$ cat config.mk
export PLATFORM = ihp-sg13g2
export DESIGN_NAME = fifo_burst_reader
export DESIGN_NICKNAME = d
export VERILOG_FILES = /design/src/rtl/fifo_pkg.sv /design/src/rtl/stream_obuf.sv /design/src/rtl/fifo_burst_reader.sv
export SDC_FILE = /design/constraint.sdc
export NUM_CORES = 1
export LEC_CHECK = 0
export ABC_CLOCK_PERIOD_IN_PS = 1100
export BUFFER_PORTS_ARGS = -buffer_cell sg13g2_buf_2
export CORE_MARGIN = 20
export CORE_UTILIZATION = 40
export CTS_CLUSTER_DIAMETER = 100
export CTS_CLUSTER_SIZE = 7
export DETAILED_ROUTE_END_ITERATION = 10
export SYNTH_ARGS = -nofsm -noshare
export SYNTH_HDL_FRONTEND = slang
export SYNTH_HIERARCHICAL = 1
export SYNTH_SLANG_ARGS = --single-unit
$ cat constraint.sdc
create_clock -name clk -period 1.1 [get_ports clk]
set_input_delay 0.165 -clock clk [delete_from_list [all_inputs] [get_ports clk]]
set_output_delay 0.165 -clock clk [all_outputs]
set_load 0.02 [all_outputs]
$ cat src/rtl/fifo_pkg.sv
// ============================================================================
// Package : fifo_pkg
// Shared state encoding, default parameters and buffer helpers for the reader.
// Revision: 1.0
// ============================================================================
`default_nettype none

package fifo_pkg;

   typedef enum logic [0:0] {
      ST_IDLE  = 1'b0,
      ST_BURST = 1'b1
   } state_e;

   localparam int C_DEF_DATA_WIDTH = 8;
   localparam int C_DEF_DEPTH      = 16;
   localparam int C_DEF_BURST_LEN  = 4;
   localparam int C_DEF_TIMEOUT    = 32;
   localparam int C_OBUF_ENTRIES   = 3;

   function automatic logic [1:0] obuf_ptr_inc(input logic [1:0] ptr);
      return (ptr == 2'(C_OBUF_ENTRIES - 1)) ? 2'd0 : ptr + 2'd1;
   endfunction

endpackage

`default_nettype wire

$ cat src/rtl/stream_obuf.sv
// ============================================================================
// Module : stream_obuf
// Three-entry circular output buffer presenting its head as a valid/ready beat.
// Revision: 1.0
// ============================================================================
`default_nettype none

module stream_obuf
   import fifo_pkg::*;
#(
   parameter int DATA_WIDTH = C_DEF_DATA_WIDTH
) (
   input  logic                  clk,
   input  logic                  rst_n,
   input  logic                  push_i,
   input  logic [DATA_WIDTH-1:0] push_data_i,
   input  logic                  ready_i,
   output logic                  valid_o,
   output logic [DATA_WIDTH-1:0] data_o,
   output logic [1:0]            occ_o
);

   logic [DATA_WIDTH-1:0] mem_q [C_OBUF_ENTRIES];
   logic [1:0]            wr_ptr_q;
   logic [1:0]            rd_ptr_q;
   logic [1:0]            occ_q;
   logic [1:0]            occ_d;
   logic                  w_push;
   logic                  w_pop;

   assign valid_o = (occ_q != 2'd0);
   assign data_o  = mem_q[rd_ptr_q];
   assign occ_o   = occ_q;
   assign w_pop   = valid_o && ready_i;
   // A push while full is dropped unless a pop frees the slot in the same cycle.
   assign w_push  = push_i && ((occ_q != 2'(C_OBUF_ENTRIES)) || w_pop);

   always_comb begin
      occ_d = occ_q;
      case ({w_push, w_pop})
         2'b10:   occ_d = occ_q + 2'd1;
         2'b01:   occ_d = occ_q - 2'd1;
         default: occ_d = occ_q;
      endcase
   end

   always_ff @(posedge clk) begin
      if (!rst_n) begin
         wr_ptr_q <= 2'd0;
         rd_ptr_q <= 2'd0;
         occ_q    <= 2'd0;
         for (int i = 0; i < C_OBUF_ENTRIES; i++) begin
            mem_q[i] <= '0;
         end
      end else begin
         if (w_push) begin
            mem_q[wr_ptr_q] <= push_data_i;
            wr_ptr_q        <= obuf_ptr_inc(wr_ptr_q);
         end
         if (w_pop) begin
            rd_ptr_q <= obuf_ptr_inc(rd_ptr_q);
         end
         occ_q <= occ_d;
      end
   end

endmodule

`default_nettype wire

$ cat src/rtl/fifo_burst_reader.sv
// ============================================================================
// Module : fifo_burst_reader
// Drains an external FIFO in bursts of BURST_LEN beats, flushing a partial
// burst once data has waited TIMEOUT cycles. Revision: 1.0
// ============================================================================
`default_nettype none

module fifo_burst_reader
   import fifo_pkg::*;
#(
   parameter int DATA_WIDTH = C_DEF_DATA_WIDTH,
   parameter int DEPTH      = C_DEF_DEPTH,
   parameter int BURST_LEN  = C_DEF_BURST_LEN,
   parameter int TIMEOUT    = C_DEF_TIMEOUT,
   parameter int ADDR_BITS  = $clog2(DEPTH)
) (
   input  logic                  clk,
   input  logic                  rst_n,
   input  logic                  fifo_empty,
   input  logic [ADDR_BITS:0]    fifo_count,
   output logic                  fifo_rd_en,
   input  logic [DATA_WIDTH-1:0] fifo_rd_data,
   output logic                  m_valid,
   input  logic                  m_ready,
   output logic [DATA_WIDTH-1:0] m_data,
   output logic                  m_last,
   output logic                  busy
);

   localparam int            CW        = ADDR_BITS + 1;
   localparam int            TW        = $clog2(TIMEOUT + 1);
   localparam logic [CW-1:0] C_BURST   = CW'(BURST_LEN);
   localparam logic [TW-1:0] C_TMO_MAX = TW'(TIMEOUT - 1);

   state_e                state_q;
   logic [CW-1:0]         fetch_left_q;
   logic [CW-1:0]         beats_left_q;
   logic [TW-1:0]         tmo_q;
   logic                  inflight_q;

   logic [1:0]            w_occ;
   logic                  w_buf_valid;
   logic [DATA_WIDTH-1:0] w_buf_data;
   logic                  w_rd_en;
   logic                  w_accept;

   // Reads are throttled so buffered plus in-flight words never exceed the
   // three buffer slots; nothing here depends on m_ready.
   assign w_rd_en = rst_n && (state_q == ST_BURST) && (fetch_left_q != '0) &&
                    !fifo_empty && (({1'b0, w_occ} + {2'b00, inflight_q}) < 3'd3);

   assign fifo_rd_en = w_rd_en;
   assign m_valid    = rst_n && w_buf_valid;
   assign m_data     = rst_n ? w_buf_data : '0;
   assign m_last     = m_valid && (beats_left_q == CW'(1));
   assign busy       = rst_n && (state_q != ST_IDLE);
   assign w_accept   = m_valid && m_ready;

   stream_obuf #(
      .DATA_WIDTH (DATA_WIDTH)
   ) u_obuf (
      .clk         (clk),
      .rst_n       (rst_n),
      .push_i      (inflight_q),
      .push_data_i (fifo_rd_data),
      .ready_i     (m_ready),
      .valid_o     (w_buf_valid),
      .data_o      (w_buf_data),
      .occ_o       (w_occ)
   );

   always_ff @(posedge clk) begin
      if (!rst_n) begin
         state_q      <= ST_IDLE;
         fetch_left_q <= '0;
         beats_left_q <= '0;
         tmo_q        <= '0;
         inflight_q   <= 1'b0;
      end else begin
         inflight_q <= w_rd_en;
         if (w_rd_en) begin
            fetch_left_q <= fetch_left_q - CW'(1);
         end
         case (state_q)
            ST_IDLE: begin
               if (fifo_count >= C_BURST) begin
                  fetch_left_q <= C_BURST;
                  beats_left_q <= C_BURST;
                  tmo_q        <= '0;
                  state_q      <= ST_BURST;
               end else if (fifo_empty || (fifo_count == '0)) begin
                  tmo_q <= '0;
               end else if (tmo_q >= C_TMO_MAX) begin
                  fetch_left_q <= fifo_count;
                  beats_left_q <= fifo_count;
                  tmo_q        <= '0;
                  state_q      <= ST_BURST;
               end else begin
                  tmo_q <= tmo_q + TW'(1);
               end
            end
            ST_BURST: begin
               tmo_q <= '0;
               if (w_accept) begin
                  if (beats_left_q <= CW'(1)) begin
                     beats_left_q <= '0;
                     state_q      <= ST_IDLE;
                  end else begin
                     beats_left_q <= beats_left_q - CW'(1);
                  end
               end
            end
            default: begin
               state_q <= ST_IDLE;
            end
         endcase
      end
   end

endmodule

`default_nettype wire

==> results.md <==
* Status: finished, violations left
* Failing checks: fanout limit, setup timing
* Final setup vio count at 10
* CTS tree: done
* Pins over their fanout limit at 1
* Nets at 452
* CTS sink count at 58
* Largest net degree at the start of global routing at 17
* Flops & latches, synth at 58
* Starting density of the core at 41.6%
* Worst endpoint required time at between 0.9 and 1 ns
* Final worst slack at -0.109 ns
* Fmax at 827 MHz
* Register area share after synthesis at between 50% and 60%
* DRT Pass-1 Iters at 4
* Drt drc at 0
* Die H at between 150 and 200 microns
* IO Pins at 29
* Leak Pwr at ~430 nW
* WL per Instance at 21.2 microns
* Row cnt at 30
* CTS Root Cell: buf_4
* Total number of vias at 2370
* Util after Layout at between 50 and 60%
* YS warnings at 4
* Vias per cell at ~5.4
* Relative slew slack at 90.4%
* Number of DRC markers in iteration 0 at 112
* Final HPWL DP at around 6.8 mm
* Crit Path Max Fanout at 8
* Area share of the largest cell type after synthesis at ~51%
* Crit path kind: flip-flop to output port
* Pwr per Cell Area at ~690 mW/mm^2
* Max-cap violations at 0
* Fin. Hold Viols at 0
* Initial antenna violation count at 0
* Clock transition at path regs at roughly 0.030 ns
* Most common cell in the netlist: dfrbpq_1
* Critical Path Source Type: flip-flop
* Area leader, netlist: dfrbpq_1
* Core area at ~0.013 sq mm
* Pins Over Slew Limit at 0
* Tap cell count at 0
* Clock tree buffer depth at 2
* Fraction of layout instances using a drive strength above 1 at a little under a fifth
* Worst slew pin tran at 0.242 ns
* Gpl congestion at around 0.47
* Port buffer count at 28
* First-pass GRT wire length at 14.6 mm
* Cells after Synth at roughly 290
* # hold bufs at CTS at 0
* GRT Overall Usage at under 10%
* Placement Cell Area at between 0.006 and 0.007 sq mm
* Period minus WS final at between 1 and 1.5 ns
* WHS Path Cells at 2
* RSZ-0062 raised after global routing: true
* Post-route cell area at between 0.007 and 0.008 sq mm
* Clock Skews at roughly 0.0056 ns
* Later-pin clock latency in the skew report at ~0.33 ns
* Gr ovfl total at 0
* Maximum VDD drop at 0.00822 V
* Ant diodes at 0
* Post-route ant nets at 0
* Synthesized area at roughly 0.0056 sq mm
* TritonCTS Buffers at 17
* Most frequent cells after synthesis: dfrbpq_1, and2_1, mux2_1
* Routed WL at roughly 9.3 mm
* Mean Syn Cell Area at 19.3 sq um
* Min-delay worst type: input port to flip-flop
* Die area at around 0.025 sq mm
* Ranking of synthesized cells by area: dfrbpq_1, mux2_1, and2_1, mux4_1, a21oi_1
* Arrival time worst endpoint at roughly 1.0 ns
* CP Capture Type: output port
* Die Wd at approximately 160 microns
* WHS at ~0.032 ns
* Reg2reg path depth at 8
* Yosys cell types at 35
* Period utilization at 110%
* Area growth syn-to-layout at 28.3%
* Vias in the first global route at 2408
* H-tree levels at 4
* Top_reg_cell synth: dfrbpq_1
## cells by family after synthesis
family                    count (synthesis)  share of synthesized area (%)
DFF                                      58                           51.2
xor gates and xnor gates                  5                           1.31
other                                     3                          0.392
AOI/OAI and AO/OA                        36                           6.47
muxes                                    40                           16.0
buffers and inverters                    29                           5.10
and+or+nand+nor                         116                           19.6
## state kept, by name, indices dropped and copies added (netlist names), named ones only
signal,count
inflight_q,1
tmo_q,6
u_obuf/rd_ptr_q,2
state_q,1
u_obuf/occ_o,2
fetch_left_q,5
u_obuf/wr_ptr_q,2
u_obuf/mem_q,32
beats_left_q,5
## path summary, 6_finish.rpt
check	from	endpoint	slack [ns]
min	fifo_rd_data[0]	u_obuf/mem_q[3][0]	0.03
min reg2reg	fetch_left_q[4]	fetch_left_q[4]	0.30
max reg2reg	u_obuf/occ_o[0]	beats_left_q[1]	0.01
max	flip-flop	m_data[3]	-0.11
## cell type report
cell class | count | area (sq um)
Clock buffer | 17 | 392
Clock inverter | 6 | 32.7
Tie cell | 59 | 428
Timing Repair Buffer | 89 | 867
Multi-Input combinational cell | 197 | 2470
Sequential cell | 58 | 2860
Inverter | 13 | 70.8
Fill cell | 760 | 6220
## worst max-delay path, stage by stage, from the launching register on
cell and delay [ns]:
dfrbpq_2 0.20, buf_16 0.09, mux4_1 0.23, and2_1 0.09, buf_2 0.10
## power breakdown
part	switching [mW]	internal [mW]	total, mW
logic	0.140	0.103	0.244
clock network	0.626	1.11	1.74
registers	0.0137	2.89	2.90
## per-stage QoR
stage	setup slack [ns]	power, mW	setup TNS, ns	instances
after detailed placement	0.0261	3.15	0	398
after floorplan	0.0794	3.08	0	343
after global placement	0.0509	3.15	0	398
after CTS	-0.126	4.91	-1.03	426
final	-0.109	4.88	-0.753	439
after global routing	-0.156	5.02	-1.85	439
## repair_timing
action,4_1_cts,5_1_grt
resized for setup,10,17
pin swaps,4,9
hold endpoints to repair,0,0
setup buffers,5,15
setup endpoints to repair,11,20
cloned,0,0
## layer usage
metal,up-vias,GRT usage [%],routed length (microns)
Metal1,1295,-,-
Metal2,1034,13.8,5290
Metal3,41,8.15,3860
Metal4,0,0,170
Metal5,-,0,0
## cells in the final DEF (no fill, tap or decap), drive strengths merged, types with 3 or more instances in the layout
cell | netlist | routed
dfrbpq | 58 | 58
nand4 | 6 | 6
nor2 | 12 | 12
buf | 15 | 106
nand2b | 6 | 6
nor3 | 10 | 10
nand3 | 7 | 7
or2 | 3 | 3
a21o | 4 | 4
nor4 | 3 | 3
a21oi | 14 | 14
o21ai | 14 | 14
tiehi | 2 | 58
mux4 | 8 | 8
nand2 | 11 | 11
mux2 | 32 | 32
xor2 | 3 | 3
and4 | 3 | 3
inv | 13 | 19
and3 | 3 | 3
or3 | 3 | 3
and2 | 44 | 44
a221oi | 3 | 3
Note: power is estimated with default switching activity, not from simulation.
